File: src/rtl/counter_start_scheduler.sv
// counter_start_scheduler: queues start requests and paces one-cycle start pulses to up_down_counter.
// Define DONE_COUNT_EN to add out_done_count, a 16-bit wrapping count of completions.
module counter_start_scheduler #(
    parameter int unsigned PEND_W      = 3,
    parameter int unsigned ACK_TIMEOUT = 4,
    parameter int unsigned RUN_TIMEOUT = 64
) (
    input  logic              in_clock,
    input  logic              in_reset,
    input  logic              in_request,
    input  logic              in_flush,
    input  logic              in_counter_ready,
    output logic              out_start,
    output logic [PEND_W-1:0] out_pending,
    output logic              out_busy,
    output logic              out_done,
    output logic              out_overflow,
    output logic              out_timeout
`ifdef DONE_COUNT_EN
    ,output logic [15:0]      out_done_count
`endif
);
    typedef enum logic [1:0] {IDLE, START, WAIT_ACK, RUN} state_t;
    localparam logic [15:0]       ACK_LIM  = 16'(ACK_TIMEOUT);
    localparam logic [15:0]       RUN_LIM  = 16'(RUN_TIMEOUT);
    localparam logic [PEND_W-1:0] PEND_MAX = {PEND_W{1'b1}};
    state_t            state_q, state_d;
    logic [15:0]       timer_q, timer_d;
    logic [PEND_W-1:0] pending_q, pending_d;
    logic              start_q, start_d;
    logic              done_q, done_d;
    logic              busy_q, busy_d;
    logic              overflow_q, overflow_d;
    logic              timeout_q, timeout_d;
    logic              deq;
`ifdef DONE_COUNT_EN
    logic [15:0]       done_count_q, done_count_d;
`endif
    always_comb begin
        state_d    = state_q;
        timer_d    = timer_q;
        start_d    = 1'b0;
        done_d     = 1'b0;
        overflow_d = overflow_q;
        timeout_d  = timeout_q;
        pending_d  = pending_q;
        deq        = 1'b0;
        case (state_q)
            IDLE: begin
                if (pending_q != '0 && in_counter_ready) begin
                    state_d = START;
                    start_d = 1'b1;
                    deq     = 1'b1;
                end
            end
            START: begin
                state_d = WAIT_ACK;
                timer_d = '0;
            end
            WAIT_ACK: begin
                if (!in_counter_ready) begin
                    state_d = RUN;
                    timer_d = '0;
                end else begin
                    timer_d = timer_q + 16'd1;
                    if (timer_d == ACK_LIM) begin
                        state_d   = IDLE;
                        timeout_d = 1'b1;
                    end
                end
            end
            RUN: begin
                if (in_counter_ready) begin
                    state_d = IDLE;
                    done_d  = 1'b1;
                end else begin
                    timer_d = timer_q + 16'd1;
                    if (timer_d == RUN_LIM) begin
                        state_d   = IDLE;
                        timeout_d = 1'b1;
                    end
                end
            end
            default: state_d = IDLE;
        endcase
        busy_d = (state_d != IDLE);
        // Flush wins over any same-cycle request or sticky-flag set
        if (in_flush) begin
            pending_d  = '0;
            overflow_d = 1'b0;
            timeout_d  = 1'b0;
        end else if (in_request && !deq) begin
            if (pending_q == PEND_MAX)
                overflow_d = 1'b1;
            else
                pending_d = pending_q + 1'b1;
        end else if (!in_request && deq) begin
            pending_d = pending_q - 1'b1;
        end
`ifdef DONE_COUNT_EN
        done_count_d = done_d ? done_count_q + 16'd1 : done_count_q;
`endif
    end
    always_ff @(posedge in_clock or posedge in_reset) begin
        if (in_reset) begin
            state_q      <= IDLE;
            timer_q      <= '0;
            pending_q    <= '0;
            start_q      <= 1'b0;
            done_q       <= 1'b0;
            busy_q       <= 1'b0;
            overflow_q   <= 1'b0;
            timeout_q    <= 1'b0;
`ifdef DONE_COUNT_EN
            done_count_q <= '0;
`endif
        end else begin
            state_q      <= state_d;
            timer_q      <= timer_d;
            pending_q    <= pending_d;
            start_q      <= start_d;
            done_q       <= done_d;
            busy_q       <= busy_d;
            overflow_q   <= overflow_d;
            timeout_q    <= timeout_d;
`ifdef DONE_COUNT_EN
            done_count_q <= done_count_d;
`endif
        end
    end
    assign out_start    = start_q;
    assign out_pending  = pending_q;
    assign out_busy     = busy_q;
    assign out_done     = done_q;
    assign out_overflow = overflow_q;
    assign out_timeout  = timeout_q;
`ifdef DONE_COUNT_EN
    assign out_done_count = done_count_q;
`endif
endmodule

File: config.mk
export PLATFORM = ihp-sg13g2
export DESIGN_NAME = counter_start_scheduler
export DESIGN_NICKNAME = d
export VERILOG_FILES = /design/src/rtl/counter_start_scheduler.sv
export SDC_FILE = /design/constraint.sdc
export NUM_CORES = 1
export LEC_CHECK = 0
export ABC_AREA = 1
export BUFFER_PORTS_ARGS = -buffer_cell sg13g2_buf_2
export CORE_MARGIN = 24
export CORE_UTILIZATION = 45
export CTS_BUF_LIST = sg13g2_buf_4 sg13g2_buf_8
export DETAILED_ROUTE_END_ITERATION = 10
export GPL_ROUTABILITY_DRIVEN = 0
export SLEW_MARGIN = 20
export SYNTH_ARGS = -nofsm -noshare
export SYNTH_HDL_FRONTEND = slang
export SYNTH_SLANG_ARGS = --single-unit
File: constraint.sdc
create_clock -name in_clock -period 2.4 [get_ports in_clock]
set_clock_uncertainty 0.05 [all_clocks]
set_input_delay 0.36 -clock in_clock [delete_from_list [all_inputs] [get_ports in_clock]]
set_output_delay 0.36 -clock in_clock [all_outputs]
set_load 0.01 [all_outputs]
==> results of run 1 <==
power breakdown:
group          total [µW]  internal (µW)  switching, µW
registers             732            692           39.6
logic                 286            102            184
clock network         171           79.6           91.5
total                1190            873            315
registers in the layout (all words and copies together) (netlist names):
register	count
timer_q	16
out_pending	3
state_q	2
out_busy	1
out_done	1
out_overflow	1
out_start	1
out_timeout	1
cell usage after synthesis, drive strengths merged, types with 2 or more instances:
cell type | number | area [µm²]
nand3b | 2 | 25.4
nand2b | 5 | 56.2
nand2 | 35 | 265
a21oi | 9 | 81.6
xnor2 | 5 | 72.6
nor2 | 16 | 123
nor3 | 7 | 85.3
inv | 31 | 172
nand4 | 3 | 32.7
dfrbpq | 26 | 1270
o21ai | 19 | 172
nand3 | 15 | 136
cell type report:
class / count / share of cell area
clock buffer: 5 / 0.0263
clock inverter: 2 / 0.00394
inverter: 31 / 0.0625
multi-input combinational: 119 / 0.393
sequential: 26 / 0.462
timing repair buffer: 17 / 0.0526
worst max-delay path, cell delays in order, from the launching register on:
cell	delay [ps]
dfrbpq_1	210
nand2_2	90
nor3_2	150
nand3_1	240
nor3_2	160
nand3_1	150
nand2_1	90
nand2_1	60
nor2_1	70
nand3_1	100
nor2_2	80
nand3_1	80
nand2_1	60
o21ai_1	70
nand3b_1	110
per-layer routing:
| layer | vias to the layer above | track usage | part of all wire |
|---|---|---|---|
| Metal1 | 636 | - | - |
| Metal2 | 497 | 0.104 | 0.59 |
| Metal3 | 27 | 0.0576 | 0.39 |
| Metal4 | 0 | 0 | 0.026 |
| Metal5 | - | 0 | 0 |
cell families (layout without fill, tap and decap cells):
kind of cell    Yosys count  count (layout)
xor+xnor                  6               6
simple gates             84              84
flops                    26              26
compound gates           29              29
buf+inv                  31              55
per-stage QoR:
| step | instances | hold WS (ps) |
|---|---|---|
| 3_5_place_dp | 193 | 243 |
| 5_1_grt | 200 | 253 |
| 2_1_floorplan | 176 | 218 |
| 4_1_cts | 200 | 253 |
| 3_3_place_gp | 193 | 232 |
| 6_report | 200 | 253 |
path summary, 6_finish.rpt:
| path | from | endpoint | slack, ps | depth (start not counted) |
|---|---|---|---|---|
| worst max-delay path | timer_q[1] | out_busy | 510 | 14 |
| max in group asynchronous | in_reset | out_pending[0] | 1300 | 4 |
| min in group asynchronous | in_reset | timer_q[14] | 480 | 2 |
| worst min register to register | out_overflow | out_overflow | 250 | 2 |
| worst min-delay path | out_overflow | out_overflow | 250 | 2 |
| worst max register to register | timer_q[1] | out_busy | 510 | 14 |
==> impl_metrics.yaml, run 1 <==
outcome:
  outcome: "finished clean"
synthesis:
  syn_nets: 181
  netlist_area_mm2: 0.00253
  synth_cells: 176
  synth_comb_area_leader: "simple AND/OR/NAND/NOR gates"
  yosysUniqueCellTypes: 20
  synth.area.mux_share: 0
  synth_compound_area_frac: 0.105
  ys_ff_latch: 26
  synth_xor_area_frac: 0.0344
  yosysWarnings: 1
  syn_area_per_cell_um2: 14.4
  synth_ff_type: "dfrbpq_1"
  synth-simple-area-share: 0.290
  yosysSeqAreaShare: 0.503
global_route:
  grt_usage: 0.0391
  grt_pass1_wl_mm: 6.91
  grt_max_degree: 9
  grt_overflow_total: 0
  antenna_found_initial: 0
  grt_pass1_vias: 1159
cells_and_area:
  area_growth_pct: 9.03
  register_area_mm2: 0.00127
  drive_above_1_share: 0.145
  multi_input_area_mm2: 0.00109
  final_common_cell: "nand2_1"
  finalNetCount: 205
  diodes: 0
  design_area_mm2: 0.00276
  final_cell_mix: "nand2_1, inv_1, dfrbpq_1, o21ai_1, nand3_1"
  fillers: 318
  utilization: 0.513
power:
  pwr_density_cell_mw_per_mm2: 431
  cellLeakagePower_uw: 0.172
  vdd_drop_max_v: 0.00427
  power_uw: 1190
sta:
  slew_headroom: 0.875
  setup_tns_ps: 0
  rsz0062_at_grt: "no"
  max_freq_ghz: 0.530
  fin_crit_ps: 1890
  slew_viol_final: 0
  drv_fanout: 0
  period_share: 0.787
  setup_violations: 0
  hold_viol: 0
  fin_ws_ps: 512
  max_slew.worst_pin.slew_ps: 313
worst_setup_path:
  start_kind: "flop"
  worst-setup-path-type: "flop to flop"
  required_ps: 2420
  endpoint_kind: "flop"
  cp_max_fo: 5
  worstPathArrival_ps: 1910
floorplanning:
  die_area_mm2: 0.0151
  initial_utilization: 0.471
  io_pins: 13
  tap_cells: 0
  rows: 19
  die_y_um: 123
  fp.dieW_um: 123
  core_mm2: 0.00538
clock_network:
  clk_latency_ps: 190
  cts_buffers: 5
  holdBufCountCts: 0
  cts_tree: "done"
  ctsRootBufferMaster: "buf_4"
  cts_max_path_buffers: 2
  htreeDepth: 2
  clk_transition_reported_paths_ps: 50
  cts_setup_buffers: 0
  cts.sinks: 26
  cts_resized: 0
route:
  metal3WireLength_mm: 1.60
  wl_metal2_mm: 2.41
  wl_metal4_um: 105
  detail-route-antenna-nets: 0
  wirelength_mm: 4.11
  wl_per_cell_um: 20.6
  routed_via_density: 5.80
  firstDrtPassIters: 4
  drc: 0
  drt_iter0_markers: 72
  vias: 1160
place:
  hpwl_mm: 3.30
  io_buffers: 12
  place_ws_ps: 526
  place_area_mm2: 0.00268
run:
  drv_cap: 0
worst_hold_path:
  hold_path.class: "flop to flop"
No activity file was read; power rests on OpenSTA's default activity.
==> run 2: changes to the inputs <==
clock period = 1.8 ns   (was 2.4 ns; I/O delays follow)
==> run 2 against run 1 <==
Flip-flop and latch count stayed put. Worst hold slack worse by 93 ps. Die area stayed put. Routed wire length is 7.3% higher. Design area is 3.4% higher. Final cell count is 5.5% higher. Non-clock buffer count is 11 higher. Maximum frequency is 7.4% higher. First-iteration DRC count is 71% higher.
==> impl_metrics.yaml, run 2 (same netlist as run 1, synthesis figures left out) <==
clock_network:
  holdBufCountCts: 0
  clk_transition_reported_paths_ps: 50
  cts_max_path_buffers: 2
  cts.sinks: 26
  ctsRootBufferMaster: "buf_4"
  clk_latency_ps: 200
  cts_buffers: 5
  cts_tree: "done"
  htreeDepth: 2
global_route:
  grt_overflow_total: 0
  grt_max_degree: 9
  antenna_found_initial: 0
  grt_usage: 0.0400
  grt_pass1_wl_mm: 6.97
  grt_pass1_vias: 1200
worst_setup_path:
  critPathLaunch: "timer_q[1]"
  worstPathArrival_ps: 1790
  required_ps: 1830
  slowest_stage: "dfrbpq_2"
  r2r_start: "timer_q[1]"
  start_kind: "flop"
  cp_max_fo: 3
  critPathMaxStageDelay_ps: 210
  reg2reg_depth: 13
  cp_num_buf_inv: 0
  path_delay_family: "simple AND/OR/NAND/NOR gates"
  path_cells: "nand2_2 > nor3_2 > nand3_1 > nor3_2 > nand3_1 > xnor2_1 > nor2_1 > nand3_1 > nor2_2 > nand3_1 > nand2_1 > o21ai_1 > nand3b_1"
  path_depth: 13
  endpoint_kind: "flop"
  rrSetupSlack_ps: 40
  critPathCapture: "out_busy"
  cpMostUsedCell: "nand3_1"
  r2r_end: "out_busy"
  worst-setup-path-type: "flop to flop"
place:
  place_area_mm2: 0.00270
  hpwl_mm: 3.32
  placed_cells: 196
  io_buffers: 12
  place_ws_ps: 73.8
sta:
  slew_headroom: 0.875
  setup_tns_ps: 0
  setup_violations: 0
  rsz0062_at_grt: "yes"
  max_slew.worst_pin.slew_ps: 314
  period_share: 0.977
  max_freq_ghz: 0.569
  fin_ws_ps: 42.0
  slew_viol_final: 0
  drv_fanout: 0
  hold_viol: 0
  fin_crit_ps: 1760
route:
  metal3WireLength_mm: 1.81
  detail-route-antenna-nets: 0
  drt_iter0_markers: 123
  drc: 0
  routed_via_density: 5.79
  wl_metal2_mm: 2.44
  firstDrtPassIters: 4
  vias: 1222
  wl_per_cell_um: 20.9
  wl_metal4_um: 158
  wirelength_mm: 4.41
floorplanning:
  die_y_um: 123
  rows: 19
  tap_cells: 0
  die_area_mm2: 0.0151
  io_pins: 13
  initial_utilization: 0.471
  fp.dieW_um: 123
  core_mm2: 0.00538
cells_and_area:
  fin_cells: 211
  design_area_mm2: 0.00285
  diodes: 0
  max_flop_register: "timer_q"
  fillers: 305
  area_growth_pct: 12.7
  final_cell_mix: "inv_1, nand2_1, dfrbpq_1, o21ai_1"
  drive_above_1_share: 0.166
  largest_reg_flops: 16
  finalNetCount: 216
power:
  vdd_drop_max_v: 0.00706
  cellLeakagePower_uw: 0.171
  pwr_density_cell_mw_per_mm2: 561
worst_hold_path:
  hold_path.class: "input pin to flop"
run:
  drv_cap: 0
outcome:
  outcome: "finished clean"
-- run 2: changes by cell type in the layout (fill, tap and decap cells not counted), sizes merged --
cell,delta
buf,+11
-- run 2: through the flow --
stage               hold slack (ps)  total power [µW]   util
floorplan                       218              1230      -
global placement                235              1360  0.502
detailed placement              236              1370  0.502
CTS                             156              1590  0.517
global route                    149              1690  0.530
finish                          160              1600  0.530
-- run 2: layout make-up --
class                   count  area [µm²]  area share
flip-flops and latches     26        1280       0.449
multi-input cells         119        1090       0.382
repair buffers             28         227      0.0795
inverters                  31         172      0.0604
clock buffers               5        72.6      0.0254
clock inverters             2        10.9     0.00382
-- run 2: worst reg2reg max path, stage delays in order (launching register included) --
cell and delay [ps]:
dfrbpq_2 210, nand2_2 70, nor3_2 110, nand3_1 150
nor3_2 150, nand3_1 180, xnor2_1 150, nor2_1 80
nand3_1 100, nor2_2 80, nand3_1 80, nand2_1 60
o21ai_1 70, nand3b_1 100
-- run 2: what timing repair did --
action / in CTS / in global routing
hold endpoints to repair: 0 / 0
setup endpoints to repair: 0 / 4
setup buffers: 0 / 8
gates resized for setup: 0 / 5
-- run 2: how the worst min path moves through the flow --
| stage | from | to | slack (ps) | depth (start not counted) |
|---|---|---|---|---|
| finish | in_flush | out_timeout | 160 | 2 |
| CTS | in_flush | out_timeout | 160 | 2 |
| floorplan | timer_q[14] | timer_q[14] | 220 | 2 |
| detailed placement | out_timeout | out_timeout | 240 | 2 |
| global route | in_flush | out_timeout | 150 | 2 |
| global placement | out_overflow | out_overflow | 230 | 2 |
-- run 2: power by group --
group,switching (µW),total [µW],internal [µW]
combinational,249,389,140
sequential,52.1,981,929
clock,125,231,106
-- run 2: routing by layer --
metal | share of wire | up-vias | track usage
Metal1 | - | 656 | -
Metal2 | 0.55 | 538 | 0.101
Metal3 | 0.41 | 28 | 0.0631
Metal4 | 0.036 | 0 | 0
Metal5 | 0 | - | 0
==> run 3: changes to the inputs <==
BUFFER_PORTS_ARGS = -buffer_cell sg13g2_buf_1   (was -buffer_cell sg13g2_buf_2)
==> run 3 against run 2 <==
Critical endpoint unchanged. Largest power group unchanged. Worst setup slack improved by 44 ps. First-iteration DRC count fell by 18%. Routed wire length fell by 3.2%. Clock power fell by 3%. Register-to-register slack improved by 40 ps. Global-route usage rose by 0.092 points. Sequential power barely moved. Via count rose by 1.1%. Die area did not move. Maximum frequency rose by 2.5%. Combinational power rose by 2%. Flip-flop and latch count did not move.
==> impl_metrics.yaml, run 3 (same netlist as run 1, synthesis figures left out) <==
route:
  routed_via_density: 5.77
  drt_iter0_markers: 101
  wl_per_cell_um: 20.0
  wl_metal4_um: 110
  drc: 0
  vias: 1235
  detail-route-antenna-nets: 0
  firstDrtPassIters: 4
  metal3WireLength_mm: 1.72
  wl_metal2_mm: 2.44
  wirelength_mm: 4.27
worst_setup_path:
  path_delay_family: "simple AND/OR/NAND/NOR gates"
  cp_num_buf_inv: 1
  endpoint_kind: "flop"
  worst-setup-path-type: "flop to flop"
  start_kind: "flop"
  cp_max_fo: 3
  critPathMaxStageDelay_ps: 200
  path_cells: "nand2_2 > nor3_2 > nand4_1 > nor3_2 > buf_2 > nand4_1 > nand2_1 > nand3_1 > nor2_2 > nand3_1 > nand2_1 > o21ai_1 > nand3b_1"
  required_ps: 1830
  worstPathArrival_ps: 1740
  slowest_stage: "dfrbpq_2"
place:
  io_buffers: 12
  hpwl_mm: 3.31
  placed_cells: 199
run:
  drv_cap: 0
power:
  seq_power_share: 0.613
  clkPwrFrac: 0.141
  cellLeakagePower_uw: 0.169
  pwr_density_cell_mw_per_mm2: 562
  internal_power_uw: 1180
  combPwrFrac: 0.247
  power_uw: 1600
  switching_power_uw: 424
  vdd_drop_max_v: 0.00503
  swShare: 0.265
clock_network:
  clk_latency_ps: 190
  cts_buffers: 5
  htreeDepth: 2
  holdBufCountCts: 0
  cts.sinks: 26
  cts_tree: "done"
  clk_transition_reported_paths_ps: 50
  cts_max_path_buffers: 2
  ctsRootBufferMaster: "buf_4"
floorplanning:
  fp.dieW_um: 123
  die_area_mm2: 0.0151
  rows: 19
  tap_cells: 0
  initial_utilization: 0.471
  core_mm2: 0.00538
  io_pins: 13
  die_y_um: 123
cells_and_area:
  utilization: 0.530
  fin_cells: 214
  finalNetCount: 219
  drive_above_1_share: 0.103
  largest_reg_flops: 16
  area_growth_pct: 12.6
  max_flop_register: "timer_q"
  diodes: 0
  fillers: 309
  final_cell_mix: "inv_1, nand2_1, buf_1, dfrbpq_1, o21ai_1"
global_route:
  grt_pass1_vias: 1222
  grt_max_degree: 9
  grt_pass1_wl_mm: 7.19
  grt_usage: 0.0409
  grt_overflow_total: 0
  antenna_found_initial: 0
sta:
  setup_tns_ps: 0
  whs_ps: 195
  max_freq_ghz: 0.583
  rsz0062_at_grt: "yes"
  drv_fanout: 0
  hold_viol: 0
  max_slew.worst_pin.slew_ps: 195
  slew_viol_final: 0
  period_share: 0.952
  slew_headroom: 0.922
  fin_crit_ps: 1710
  setup_violations: 0
worst_hold_path:
  hold_path.class: "input pin to flop"
outcome:
  outcome: "finished clean"
run 3: cell types whose count changed in the layout (fill, tap and decap cells not counted):
cell	change
buf_2	-12
dfrbpq_2	-1
buf_1	+15
dfrbpq_1	+1
run 3: worst paths after layout:
kind | from | to | slack, ps | cells past startpoint
min in group asynchronous | in_reset | out_timeout | 470 | 3
min reg2reg | out_overflow | out_overflow | 250 | 2
max | timer_q[0] | out_busy | 90 | 13
max reg2reg | timer_q[0] | out_busy | 90 | 13
min | in_flush | out_overflow | 200 | 2
max in group asynchronous | in_reset | timer_q[7] | 1000 | 4
run 3: metrics by stage:
stage / area [µm²] / setup WS, ps
5_1_grt: 2850 / -105
3_3_place_gp: 2700 / 86.2
4_1_cts: 2780 / 11.3
2_1_floorplan: 2530 / 197
3_5_place_dp: 2700 / 17.9
6_report: 2850 / 85.6
run 3: layout make-up:
cell class,instances,area (µm²),area share
timing repair buffer,31,227,0.0796
inverter,31,172,0.0605
multi-input combinational,119,1090,0.382
clock inverter,2,10.9,0.00382
clock buffer,5,72.6,0.0255
sequential,26,1280,0.449
run 3: layer usage:
metal   GRT usage  part of all wire  up-vias
Metal3     0.0576              0.40       24
Metal4          0             0.026        0
Metal5          0                 0        -
Metal1          -                 -      667
Metal2      0.113              0.57      544
run 3: worst reg2reg max path, delay by kind of cell (launching register included):
kind            cells  stage delay (ps)
compound gates      1               80
flops               1              200
simple gates       11             1140
buf+inv             1              120
run 3: power by group through the flow:
| stage | clock network (µW) | registers [µW] | logic, µW |
|---|---|---|---|
| after global routing | 256 | 989 | 451 |
| final | 225 | 981 | 395 |
| after CTS | 235 | 975 | 388 |
| after detailed placement | 0 | 985 | 384 |
| after floorplan | 0 | 985 | 249 |
| after global placement | 0 | 982 | 376 |
run 3: repair_timing:
item | CTS | global route
endpoints found under the hold margin | 0 | 0
gates resized for setup | 0 | 5
setup buffers | 0 | 8
setup endpoints to repair | 0 | 4
